==> src/rtl/ahb_bus_arbiter_pkg.sv <==
// Shared types and constants for the two-master AHB-Lite arbiter.
package ahb_bus_arbiter_pkg;

  localparam int unsigned ADDR_W  = 32;
  localparam int unsigned DATA_W  = 32;
  localparam int unsigned CSUM_W  = 7;
  localparam int unsigned PAR_W   = 6;
  localparam int unsigned SIZE_W  = 3;
  localparam int unsigned TRANS_W = 2;

  localparam logic [TRANS_W-1:0] HTRANS_IDLE   = 2'b00;
  localparam logic [TRANS_W-1:0] HTRANS_NONSEQ = 2'b10;

  typedef enum logic [1:0] {
    OWN_NONE = 2'd0,
    OWN_I    = 2'd1,
    OWN_D    = 2'd2
  } ahb_owner_t;

  typedef struct packed {
    logic [ADDR_W-1:0] haddr;
    logic              hwrite;
    logic [SIZE_W-1:0] hsize;
    logic [PAR_W-1:0]  hparity;
  } ahb_areq_t;

endpackage

==> src/rtl/ahb_arb_req_buffer.sv <==
// Per-port pending address-phase register plus the pending/live candidate mux.
module ahb_arb_req_buffer
  import ahb_bus_arbiter_pkg::*;
(
  input  logic      s_clk_i,
  input  logic      s_resetn_i,
  input  logic      live_valid,
  input  ahb_areq_t live_req,
  input  logic      grant,
  output logic      cand_valid_c,
  output ahb_areq_t cand_req_c,
  output logic      pend_valid
);

  ahb_areq_t pend_q;
  logic      pend_valid_q;

  // A live request that is not granted this cycle is held until it is.
  always_ff @(posedge s_clk_i or negedge s_resetn_i) begin
    if (!s_resetn_i) begin
      pend_valid_q <= 1'b0;
      pend_q       <= '0;
    end else if (grant) begin
      pend_valid_q <= 1'b0;
    end else if (live_valid) begin
      pend_valid_q <= 1'b1;
      pend_q       <= live_req;
    end
  end

  assign cand_valid_c = pend_valid_q | live_valid;
  assign cand_req_c   = pend_valid_q ? pend_q : live_req;
  assign pend_valid   = pend_valid_q;

endmodule

==> src/rtl/ahb_bus_arbiter.sv <==
// Two-master AHB-Lite arbiter (fetch + LSU onto one master port).
// Optional macro ARB_ROUND_ROBIN_EN: alternate winner on conflict instead of data-port priority.
module ahb_bus_arbiter
  import ahb_bus_arbiter_pkg::*;
(
  input  logic                s_clk_i,
  input  logic                s_resetn_i,
  input  logic [ADDR_W-1:0]   s_i_haddr_i,
  input  logic [TRANS_W-1:0]  s_i_htrans_i,
  input  logic                s_i_hwrite_i,
  input  logic [SIZE_W-1:0]   s_i_hsize_i,
  input  logic [PAR_W-1:0]    s_i_hparity_i,
  input  logic [ADDR_W-1:0]   s_d_haddr_i,
  input  logic [TRANS_W-1:0]  s_d_htrans_i,
  input  logic                s_d_hwrite_i,
  input  logic [SIZE_W-1:0]   s_d_hsize_i,
  input  logic [PAR_W-1:0]    s_d_hparity_i,
  input  logic [DATA_W-1:0]   s_d_hwdata_i,
  input  logic [CSUM_W-1:0]   s_d_hwchecksum_i,
  output logic                s_i_hready_o,
  output logic                s_d_hready_o,
  output logic                s_i_hresp_o,
  output logic                s_d_hresp_o,
  output logic [DATA_W-1:0]   s_hrdata_o,
  output logic [CSUM_W-1:0]   s_hrchecksum_o,
  output logic [ADDR_W-1:0]   s_m_haddr_o,
  output logic [TRANS_W-1:0]  s_m_htrans_o,
  output logic                s_m_hwrite_o,
  output logic [SIZE_W-1:0]   s_m_hsize_o,
  output logic [PAR_W-1:0]    s_m_hparity_o,
  output logic [DATA_W-1:0]   s_m_hwdata_o,
  output logic [CSUM_W-1:0]   s_m_hwchecksum_o,
  input  logic [DATA_W-1:0]   s_m_hrdata_i,
  input  logic [CSUM_W-1:0]   s_m_hrchecksum_i,
  input  logic                s_m_hready_i,
  input  logic                s_m_hresp_i
);

  ahb_owner_t owner_q, owner_d;
  ahb_areq_t  i_live_req, d_live_req, i_cand_req_c, d_cand_req_c, m_req_c;
  logic       i_hready_c, d_hready_c, i_live_c, d_live_c;
  logic       i_cand_c, d_cand_c, i_pend, d_pend;
  logic       grant_i_c, grant_d_c, d_wins_c;
  logic       unused_htrans;

  // Only htrans[1] distinguishes a request; BUSY/SEQ are not forwarded.
  assign unused_htrans = ^{s_i_htrans_i[0], s_d_htrans_i[0]};

  assign i_live_req = '{haddr: s_i_haddr_i, hwrite: s_i_hwrite_i,
                        hsize: s_i_hsize_i, hparity: s_i_hparity_i};
  assign d_live_req = '{haddr: s_d_haddr_i, hwrite: s_d_hwrite_i,
                        hsize: s_d_hsize_i, hparity: s_d_hparity_i};

  // A port with a buffered address is stalled until its own data phase runs.
  assign i_hready_c = (owner_q == OWN_I) ? s_m_hready_i : ~i_pend;
  assign d_hready_c = (owner_q == OWN_D) ? s_m_hready_i : ~d_pend;
  assign i_live_c   = s_i_htrans_i[1] & i_hready_c;
  assign d_live_c   = s_d_htrans_i[1] & d_hready_c;

  ahb_arb_req_buffer u_i_buf (
    .s_clk_i      (s_clk_i),
    .s_resetn_i   (s_resetn_i),
    .live_valid   (i_live_c),
    .live_req     (i_live_req),
    .grant        (grant_i_c),
    .cand_valid_c (i_cand_c),
    .cand_req_c   (i_cand_req_c),
    .pend_valid   (i_pend)
  );

  ahb_arb_req_buffer u_d_buf (
    .s_clk_i      (s_clk_i),
    .s_resetn_i   (s_resetn_i),
    .live_valid   (d_live_c),
    .live_req     (d_live_req),
    .grant        (grant_d_c),
    .cand_valid_c (d_cand_c),
    .cand_req_c   (d_cand_req_c),
    .pend_valid   (d_pend)
  );

`ifdef ARB_ROUND_ROBIN_EN
  logic last_d_q;

  // Remembers which port was granted most recently; reset means fetch.
  always_ff @(posedge s_clk_i or negedge s_resetn_i) begin
    if (!s_resetn_i) begin
      last_d_q <= 1'b0;
    end else if (grant_i_c | grant_d_c) begin
      last_d_q <= grant_d_c;
    end
  end

  assign d_wins_c = ~last_d_q;
`else
  assign d_wins_c = 1'b1;
`endif

  // At most one grant per cycle, and only when the shared bus accepts an address.
  always_comb begin
    grant_i_c = 1'b0;
    grant_d_c = 1'b0;
    if (s_m_hready_i) begin
      if (i_cand_c && d_cand_c) begin
        grant_d_c = d_wins_c;
        grant_i_c = ~d_wins_c;
      end else begin
        grant_i_c = i_cand_c;
        grant_d_c = d_cand_c;
      end
    end
  end

  always_comb begin
    m_req_c      = '0;
    s_m_htrans_o = HTRANS_IDLE;
    if (grant_d_c) begin
      m_req_c      = d_cand_req_c;
      s_m_htrans_o = HTRANS_NONSEQ;
    end else if (grant_i_c) begin
      m_req_c      = i_cand_req_c;
      s_m_htrans_o = HTRANS_NONSEQ;
    end
  end

  assign s_m_haddr_o   = m_req_c.haddr;
  assign s_m_hwrite_o  = m_req_c.hwrite;
  assign s_m_hsize_o   = m_req_c.hsize;
  assign s_m_hparity_o = m_req_c.hparity;

  // Data-phase owner tracking.
  always_ff @(posedge s_clk_i or negedge s_resetn_i) begin
    if (!s_resetn_i) begin
      owner_q <= OWN_NONE;
    end else begin
      owner_q <= owner_d;
    end
  end

  always_comb begin
    owner_d = owner_q;
    if (s_m_hready_i) begin
      if (grant_d_c) begin
        owner_d = OWN_D;
      end else if (grant_i_c) begin
        owner_d = OWN_I;
      end else begin
        owner_d = OWN_NONE;
      end
    end
  end

  assign s_i_hready_o     = i_hready_c;
  assign s_d_hready_o     = d_hready_c;
  assign s_i_hresp_o      = (owner_q == OWN_I) ? s_m_hresp_i : 1'b0;
  assign s_d_hresp_o      = (owner_q == OWN_D) ? s_m_hresp_i : 1'b0;
  assign s_m_hwdata_o     = (owner_q == OWN_D) ? s_d_hwdata_i : '0;
  assign s_m_hwchecksum_o = (owner_q == OWN_D) ? s_d_hwchecksum_i : '0;
  assign s_hrdata_o       = s_m_hrdata_i;
  assign s_hrchecksum_o   = s_m_hrchecksum_i;

endmodule

==> config.mk <==
export PLATFORM = ihp-sg13g2
export DESIGN_NAME = ahb_bus_arbiter
export DESIGN_NICKNAME = d
export VERILOG_FILES = /design/src/rtl/ahb_bus_arbiter_pkg.sv /design/src/rtl/ahb_arb_req_buffer.sv /design/src/rtl/ahb_bus_arbiter.sv
export SDC_FILE = /design/constraint.sdc
export NUM_CORES = 1
export LEC_CHECK = 0
export CORE_MARGIN = 20
export CORE_UTILIZATION = 45
export CTS_CLUSTER_DIAMETER = 40
export DETAILED_ROUTE_END_ITERATION = 16
export DONT_BUFFER_PORTS = 1
export GPL_TIMING_DRIVEN = 0
export HOLD_SLACK_MARGIN = 0.12
export PLACE_DENSITY_LB_ADDON = 0.1
export SETUP_SLACK_MARGIN = 0.3
export SLEW_MARGIN = 20
export SYNTH_ARGS = -nofsm -noshare
export SYNTH_HDL_FRONTEND = slang
export SYNTH_SLANG_ARGS = --single-unit
==> constraint.sdc <==
create_clock -name s_clk_i -period 1.3 [get_ports s_clk_i]
set_input_delay 0.13 -clock s_clk_i [delete_from_list [all_inputs] [get_ports s_clk_i]]
set_output_delay 0.13 -clock s_clk_i [all_outputs]
set_load 0.03 [all_outputs]
==> results of run 1 <==
[state kept, by name, indices dropped and copies added (netlist names)]
| register | count |
|---|---|
| owner_q | 2 |
| u_i_buf.pend_valid | 1 |
| u_d_buf.pend_q | 42 |
| u_d_buf.pend_valid | 1 |
| u_i_buf.pend_q | 42 |
[power groups by stage]
| stage | Clock (mW) | Sequential [mW] | Combinational, mW |
|---|---|---|---|
| after global routing | 2.88 | 5.24 | 3.46 |
| after global placement | 0 | 5.14 | 2.22 |
| after detailed placement | 0 | 5.17 | 2.31 |
| after CTS | 2.78 | 5.15 | 3.05 |
| final | 2.72 | 5.17 | 3.26 |
| after floorplan | 0 | 5.09 | 1.90 |
[per-stage QoR]
stage / util (%) / cells / setup slack [ps]
5_1_grt: 69.73 / 726 / -358.8
3_5_place_dp: 48.04 / 559 / -382.0
3_3_place_gp: 46.93 / 528 / 69.72
4_1_cts: 67.08 / 709 / -301.8
2_1_floorplan: - / 528 / 239.8
6_report: 69.73 / 726 / -281.6
[how the worst max path moves through the flow]
stage                                               from                              to  slack, ps  cells past startpoint
final                     u_d_buf.pend_valid$_DFFE_PN0P_                 s_m_haddr_o[31]       -280                      9
after global routing      u_d_buf.pend_valid$_DFFE_PN0P_                  s_m_haddr_o[1]       -360                      9
after CTS                 u_d_buf.pend_valid$_DFFE_PN0P_                 s_m_haddr_o[30]       -300                      9
after detailed placement  u_i_buf.pend_valid$_DFFE_PN0P_  u_i_buf.pend_q[39]$_DFFE_PN0P_       -380                      9
after global placement    u_d_buf.pend_valid$_DFFE_PN0P_                 s_m_haddr_o[30]         70                      7
after floorplan                   owner_q[1]$_DFFE_PN0P_   u_i_buf.pend_q[0]$_DFFE_PN0P_        240                      6
[critical path, cell delays in order (launching register included)]
cell and delay (ps):
dfrbpq_2 180, buf_8 80, buf_16 70, nor2_2 50
and2_1 100, o21ai_1 50, buf_4 110, buf_1 80
buf_1 60, o21ai_1 370
[synth_stat cells, types with 2 or more instances]
master    count
mux2_1      126
buf_2         8
nand2b_1      3
buf_16        4
o21ai_1      45
a21oi_1      45
inv_1         2
buf_4         6
buf_8         2
nor2_1        6
and2_1       82
buf_1        59
dfrbpq_1     88
nor2b_1       2
nand2_1      42
[area by class of cell]
cell class                      instances  area [um2]
Buffer                                 79        1163
Clock buffer                           17       749.3
Clock inverter                          8       43.55
Fill cell                             847        6136
Inverter                                3       29.03
Multi-Input combinational cell        357        4418
Sequential cell                        88        4316
Tie cell                                1       7.258
Timing Repair Buffer                  173        3411
[timing repair]
item,CTS,global route
pin swaps,56,27
endpoints found under the setup margin,173,171
hold endpoints to repair,174,88
gates resized for setup,179,42
setup buffers,39,15
[routing by layer]
metal | GRT usage (%) | share of wire [%] | up-vias
Metal2 | 27.25 | 55 | 2138
Metal3 | 16.21 | 42 | 114
Metal5 | 0 | 0.039 | -
Metal4 | 0.5680 | 3.0 | 2
Metal1 | - | - | 2220
[logic make-up (layout without fill, tap and decap cells)]
group / after synthesis / after routing / synth area share (%)
buf+inv: 82 / 280 / 8.917
other cells: 1 / 1 / 0.07654
flops: 88 / 88 / 45.46
simple gates: 140 / 140 / 12.61
compound gates: 90 / 90 / 8.611
mux: 127 / 127 / 24.32
==> results.toml, run 1 <==
[outcome]
status = "complete, but fails checks"
violations = "negative hold slack, max-fanout violations, negative setup slack"

[worst_setup_path]
crit_type = "flop to output port"
reg2reg_slack_ps = -130
timing.rr.start = "u_d_buf.pend_valid$_DFFE_PN0P_"
rr_worst_depth = 14
critPathLaunchType = "flop"
reg2reg_to = "u_i_buf.pend_q[8]$_DFFE_PN0P_"
required_ps = 1170
arrival_ps = 1450
crit_fanout = 6
endpoint_kind = "output port"

[synthesis]
synth.cell_area_mm2 = 0.009482
syn_area_per_cell_um2 = 17.96
synth.area.top_cells = "dfrbpq_1 (45%), mux2_1 (24%), and2_1 (7.8%)"
ys_seq_elements = 88
ys_dominant_reg_cell = "dfrbpq_1"
synth_nets = 698
yosysWarnings = 1
synth_cell_types = 23
synth_top_cell_area_share_pct = 45.46
yosysTopAreaCell = "dfrbpq_1"
yosysSeqAreaShare_pct = 45.46
synthCells = 528

[layout]
area.growth.synth_to_final_pct = 49.10
final_common_cell = "mux2_1"
drive_gt1_share_pct = 22.04
most-common-layout-cells = "mux2_1 (126), dlygate4sd3_1 (86), dfrbpq_1 (85)"
design_area_mm2 = 0.01414
diodes = 0
layout.nets = 890

[routing]
drtAntennaViolNets = 0
drt_iter0_markers = 248
vias = 4474
drt-metal2-wl_um = 15740
wire_per_inst_um = 39.10
drc = 0
route.metal4.wl_um = 851
via_per_inst = 6.163
wl_metal3_um = 11790
drt-total-wl_um = 28380
dr.pass1.iters = 4

[power]
vdd_drop_max_v = 0.02088
pwr-share-seq_pct = 46.4
comb_power_share_pct = 29.2
power_density_mw_per_mm2 = 788.5
p_total_mw = 11.15
p_clk_share_pct = 24.4
internal-power_mw = 8.609
switching_share_pct = 22.76
p_sw_mw = 2.537
p_leak_nw = 559.7

[timing]
finalSetupViolCount = 122
maxSlewViolCount = 0
finClkSkew_ps = 4.165
fin_ws_ps = -281.6
fin_crit_sh_pct = 121.7
hold_viol = 88
rsz0062_at_grt = "true"
finalSetupTns_ps = -15500
relSlewSlack_pct = 81.30
hold_slack_ps = -64.50
drv_fanout = 1
fmax_mhz = 632.3
tightest_slew_ps = 468.8
fin_crit_ps = 1582

[place]
io_buffer_count = 0
hpwl_um = 20140
place_area_mm2 = 0.009740
place.gp.congestion = 0.5287

[hold_path]
hp-class = "primary input to asynchronous set/reset pin"

[clock_tree]
cts-root-buf = "buf_8"
cts_tree = "built"
path_clk_slew_ps = 30
cts.htree.levels = 4
insertion_delay_ps = 300
cts_buffers = 17
clock-sinks = 88
cts.path.max_buffers = 2
cts_hold_buf = 86

[global_route]
grt_pass1_vias = 4825
grt_pass1_wl_um = 39760
antenna_found_initial = 0
grt_max_degree = 89
track_usage_pct = 10.67
grt_remaining_overflow = 0

[floorplan]
initial_core_util_pct = 46.77
nWellTaps = 0
floorplan.rows = 37
die_y_um = 185.2
coreArea_mm2 = 0.02027
fp.dieArea_mm2 = 0.03428
ioPinCount = 296
die_w_um = 185.2

[job]
cap_violations = 0
No activity file was read; power rests on OpenSTA's default activity.
==> run 2, diff against run 1 <==
--- a/config.mk
+++ b/config.mk
@@ -5,6 +5,7 @@
 export SDC_FILE = /design/constraint.sdc
 export NUM_CORES = 1
 export LEC_CHECK = 0
+export ABC_CLOCK_PERIOD_IN_PS = 1300
 export CORE_MARGIN = 20
 export CORE_UTILIZATION = 45
 export CTS_CLUSTER_DIAMETER = 40
@@ -13,8 +14,8 @@
 export GPL_TIMING_DRIVEN = 0
 export HOLD_SLACK_MARGIN = 0.12
 export PLACE_DENSITY_LB_ADDON = 0.1
-export SETUP_SLACK_MARGIN = 0.3
 export SLEW_MARGIN = 20
 export SYNTH_ARGS = -nofsm -noshare
 export SYNTH_HDL_FRONTEND = slang
 export SYNTH_SLANG_ARGS = --single-unit
+export TNS_END_PERCENT = 30
==> run 2 against run 1 <==
- sequential share of layout area rose by 3.3 points
- clock-buffer cell count did not move
- flip-flop and latch count did not move
- first-iteration DRC count rose by 15%
- utilization fell by 6.8 points
- via count fell by 4.4%
- setup slack improved by 59 ps
- power fell by 4.2%
- critical path type unchanged
- the run still ends with negative hold slack, max-fanout violations, negative setup slack unresolved
- non-clock buffer count fell by 41
- hold slack improved by 5.3 ps
- clock skew rose by 2.0 ps
- clock power barely moved
==> results.toml, run 2 (same netlist as run 1, synthesis figures left out) <==
[clock_tree]
cts.path.max_buffers = 2
cts-root-buf = "buf_8"
cts.htree.levels = 4
path_clk_slew_ps = 30
clock-sinks = 88
cts_hold_buf = 87
cts_tree = "built"
cts_buffers = 17
insertion_delay_ps = 300

[outcome]
violations = "negative hold slack, max-fanout violations, negative setup slack"
status = "complete, but fails checks"

[routing]
vias = 4275
wire_per_inst_um = 38.88
via_per_inst = 6.241
wl_metal3_um = 13080
route.metal4.wl_um = 732
drc = 0
drt-total-wl_um = 26640
drt-metal2-wl_um = 12820
drtAntennaViolNets = 0
top_layer_used = "Metal4"
dr.pass1.iters = 6
drt_iter0_markers = 284

[worst_setup_path]
critPathTopFamily = "compound AO/OA/AOI/OAI gates"
crit_fanout = 8
arrival_ps = 1390
crit_end = "s_m_hsize_o[2]"
required_ps = 1170
worst-path-stages = 7
crit_type = "flop to output port"
reg2reg_slack_ps = 40
endpoint_kind = "output port"
rr_worst_depth = 9
cp_num_buf_inv = 3
cp_slowest_stage_delay_ps = 360
startpoint = "u_d_buf.pend_valid$_DFFE_PN0P_"
worstPathCellList = "nor2_2, and2_1, o21ai_1, buf_8, buf_16, buf_16, o21ai_1"
slowest_stage = "o21ai_1"
reg2reg_to = "u_i_buf.pend_q[1]$_DFFE_PN0P_"
timing.rr.start = "u_i_buf.pend_valid$_DFFE_PN0P_"
critPathLaunchType = "flop"

[place]
io_buffer_count = 0
place.gp.congestion = 0.5929
hpwl_um = 19550
place_area_mm2 = 0.009707
dp_slack_ps = -409.8

[global_route]
grt_max_degree = 89
grt_remaining_overflow = 0
antenna_found_initial = 0
track_usage_pct = 10.01
grt_pass1_vias = 4451
grt_pass1_wl_um = 37560

[hold_path]
hp-class = "primary input to asynchronous set/reset pin"

[floorplan]
fp.dieArea_mm2 = 0.03428
floorplan.rows = 37
initial_core_util_pct = 46.77
coreArea_mm2 = 0.02027
ioPinCount = 296
die_w_um = 185.2
die_y_um = 185.2
nWellTaps = 0

[timing]
hold_slack_ps = -59.17
fin_crit_sh_pct = 117.2
fin_ws_ps = -223.0
fmax_mhz = 656.6
tightest_slew_ps = 438.4
rsz0062_at_grt = "true"
fin_crit_ps = 1523
drv_fanout = 1
maxSlewViolCount = 0
finalSetupViolCount = 42
relSlewSlack_pct = 82.52
hold_viol = 88
finClkSkew_ps = 6.150

[power]
p_leak_nw = 604.9
power_density_mw_per_mm2 = 836.3
vdd_drop_max_v = 0.01098
p_total_mw = 10.67

[layout]
most-common-layout-cells = "mux2_1 (126), dlygate4sd3_1 (87), dfrbpq_1 (86)"
final_common_cell = "mux2_1"
layout.nets = 849
area.growth.synth_to_final_pct = 34.62
largestRegisters = "u_d_buf.pend_q x42, u_i_buf.pend_q x42, owner_q x2"
final_util_pct = 62.96
design_area_mm2 = 0.01276
diodes = 0
drive_gt1_share_pct = 13.87

[job]
cap_violations = 0
-- run 2: changes by cell type in the layout (fill, tap and decap cells not counted), sizes merged --
cell,previous run,this run
buf,183,141
dlygate4sd3,86,87
-- run 2: worst reg2reg max path, delay by kind of cell (launching register included) --
kind	cells	stage delay (ps)
flip-flops	1	170
multiplexers	2	310
AND/OR/NAND/NOR	1	140
buffers and inverters	6	510
-- run 2: report_power, final --
part	internal [mW]	switching, mW
sequential	4.87	0.294
combinational	1.52	1.26
clock	1.86	0.872
-- run 2: per-stage QoR --
step / TNS [ps] / cells
floorplan: 0 / 528
global placement: 0 / 528
detailed placement: -26560 / 559
CTS: -12610 / 683
global route: -11450 / 685
finish: -6940 / 685
-- run 2: area by class of cell --
class	instances	area (um2)
fillers	952	7510
multi-input cells	357	4342
flip-flops and latches	88	4315
repair buffers	133	2326
plain buffers	78	952.6
clock buffers	17	749.3
clock inverters	8	43.55
inverters	3	29.03
tie cells	1	7.258
-- run 2: worst min path at each step --
stage / startpoint / to / slack (ps) / depth (start not counted)
3_5_place_dp: s_i_htrans_i[1] / u_i_buf.pend_valid$_DFFE_PN0P_ / 260 / 2
4_1_cts: s_resetn_i / u_d_buf.pend_q[17]$_DFFE_PN0P_ / -30 / 0
5_1_grt: s_resetn_i / u_i_buf.pend_q[17]$_DFFE_PN0P_ / -80 / 0
2_1_floorplan: s_resetn_i / owner_q[0]$_DFFE_PN0P_ / 230 / 0
6_report: s_resetn_i / u_i_buf.pend_q[17]$_DFFE_PN0P_ / -60 / 0
3_3_place_gp: s_d_htrans_i[1] / u_d_buf.pend_valid$_DFFE_PN0P_ / 260 / 2
-- run 2: timing repair --
item,in CTS,in global routing
pin swaps,42,9
setup endpoints to repair,96,117
gates resized for setup,73,39
setup buffers,12,0
hold endpoints to repair,174,88
-- run 2: routing by layer --
metal	vias to the layer above	global-route usage, %
Metal5	-	0
Metal4	0	0.2906
Metal3	115	16.80
Metal2	2028	23.74
Metal1	2132	-
==> run 3, diff against run 2 <==
--- a/config.mk
+++ b/config.mk
@@ -7,13 +7,13 @@
 export LEC_CHECK = 0
 export ABC_CLOCK_PERIOD_IN_PS = 1300
 export CORE_MARGIN = 20
-export CORE_UTILIZATION = 45
-export CTS_CLUSTER_DIAMETER = 40
+export CORE_UTILIZATION = 35
 export DETAILED_ROUTE_END_ITERATION = 16
 export DONT_BUFFER_PORTS = 1
 export GPL_TIMING_DRIVEN = 0
 export HOLD_SLACK_MARGIN = 0.12
 export PLACE_DENSITY_LB_ADDON = 0.1
+export SKIP_CTS_REPAIR_TIMING = 1
 export SLEW_MARGIN = 20
 export SYNTH_ARGS = -nofsm -noshare
 export SYNTH_HDL_FRONTEND = slang
==> run 3 against run 2 <==
- largest power group unchanged
- final area is 0.31% higher
- utilization is 14 points lower
- highest routed layer unchanged
- non-clock buffer count is 5 higher
- hold slack worse by 8.8 ps
- combinational power is 3% higher
- the flow still finishes with violations (negative hold slack, max-fanout violations, negative setup slack)
- power is 0.94% higher
- die area is 22% higher
- setup slack worse by 110 ps
- critical path depth is 2 higher
- clock-buffer cell count stayed put
==> results.toml, run 3 (same netlist as run 1, synthesis figures left out) <==
[outcome]
status = "complete, but fails checks"
violations = "negative hold slack, max-fanout violations, negative setup slack"

[clock_tree]
cts.htree.levels = 4
clock-sinks = 88
cts.path.max_buffers = 2
cts-root-buf = "buf_8"
cts_buffers = 17
cts_tree = "built"
insertion_delay_ps = 300
path_clk_slew_ps = 30

[worst_setup_path]
crit_fanout = 8
critPathTopFamily = "buffers and inverters"
cp_slowest_stage_delay_ps = 330
slowest_stage = "o21ai_1"
crit_type = "flop to output port"
rr_worst_depth = 11
reg2reg_to = "u_i_buf.pend_q[1]$_DFFE_PN0P_"
arrival_ps = 1500
reg2reg_slack_ps = -80
endpoint_kind = "output port"
required_ps = 1170
timing.rr.start = "u_i_buf.pend_valid$_DFFE_PN0P_"
worstPathCellList = "buf_8, buf_16, nor2_2, and2_2, o21ai_1, buf_4, buf_4, buf_8, o21ai_1"
critPathLaunchType = "flop"
cp_num_buf_inv = 5

[place]
place_inst = 559
dp_slack_ps = -440.1
place.gp.congestion = 0.7543
io_buffer_count = 0
hpwl_um = 21600
place_area_mm2 = 0.009707

[timing]
fin_crit_sh_pct = 125.6
hold_viol = 88
fin_crit_ps = 1633
drv_fanout = 1
fin_ws_ps = -333.2
relSlewSlack_pct = 82.13
rsz0062_at_grt = "true"
finalSetupViolCount = 56
hold_slack_ps = -67.93
finClkSkew_ps = 3.113
maxSlewViolCount = 0
fmax_mhz = 612.3
tightest_slew_ps = 448.1

[hold_path]
hp-class = "primary input to asynchronous set/reset pin"

[layout]
drive_gt1_share_pct = 14.06
final_cells = 690
most-common-layout-cells = "mux2_1 (126), dlygate4sd3_1 (87), dfrbpq_1 (86)"
final_common_cell = "mux2_1"
design_area_mm2 = 0.01280
layout.nets = 854
diodes = 0
area.growth.synth_to_final_pct = 35.04
largestRegisters = "u_d_buf.pend_q x42, u_i_buf.pend_q x42, owner_q x2"

[routing]
drtAntennaViolNets = 0
via_per_inst = 6.162
wire_per_inst_um = 42.13
drt-total-wl_um = 29070
vias = 4252
dr.pass1.iters = 4
drt_iter0_markers = 130
drc = 0

[floorplan]
die_y_um = 204.6
fp.dieArea_mm2 = 0.04186
coreArea_mm2 = 0.02606
floorplan.rows = 42
initial_core_util_pct = 36.38
die_w_um = 204.6
nWellTaps = 0
ioPinCount = 296

[power]
p_total_mw = 10.77
vdd_drop_max_v = 0.01486
p_leak_nw = 959.6
power_density_mw_per_mm2 = 841.5

[global_route]
grt_max_degree = 89
track_usage_pct = 8.245
grt_pass1_wl_um = 36710
grt_remaining_overflow = 0
antenna_found_initial = 0
grt_pass1_vias = 4143

[job]
cap_violations = 0
-- run 3: cell count changes in the layout (fill, tap and decap cells not counted), sizes merged --
cell | before | now
buf | 141 | 146
-- run 3: power by group --
group / internal, mW / total [mW] / switching [mW]
Combinational: 1.55 / 2.85 / 1.30
Sequential: 4.87 / 5.16 / 0.290
Clock: 1.86 / 2.77 / 0.905
-- run 3: area by class of cell --
class,instances,area (um2)
Tie cell,1,7.258
Inverter,3,29.03
Clock inverter,8,43.55
Multi-Input combinational cell,357,4344
Fill cell,1426,13260
Clock buffer,17,749.3
Timing Repair Buffer,137,2388
Sequential cell,88,4315
Buffer,79,929.0
-- run 3: worst max path at each step --
stage	start	end	slack (ps)	depth (start not counted)
floorplan	u_d_buf.pend_valid$_DFFE_PN0P_	s_m_haddr_o[0]	220	7
global placement	u_d_buf.pend_valid$_DFFE_PN0P_	s_m_hparity_o[2]	10	7
detailed placement	u_i_buf.pend_valid$_DFFE_PN0P_	u_i_buf.pend_q[40]$_DFFE_PN0P_	-440	9
CTS	u_d_buf.pend_valid$_DFFE_PN0P_	s_m_hparity_o[2]	-740	9
global route	u_d_buf.pend_valid$_DFFE_PN0P_	s_m_haddr_o[27]	-440	9
finish	u_d_buf.pend_valid$_DFFE_PN0P_	s_m_haddr_o[27]	-330	9
-- run 3: layer usage --
layer,GRT usage (%),vias up,wire (um)
Metal1,-,2144,-
Metal2,17.95,2060,13790
Metal3,15.25,48,14930
Metal4,0,0,348
Metal5,0,-,0
-- run 3: per-stage QoR --
stage	TNS (ps)	hold WS [ps]	utilization [%]
after global placement	0	256.7	36.38
after global routing	-21090	-72.10	49.13
final	-12550	-67.93	49.13
after detailed placement	-27720	258.7	37.25
after floorplan	0	227.0	-
after CTS	-43170	-67.05	40.29
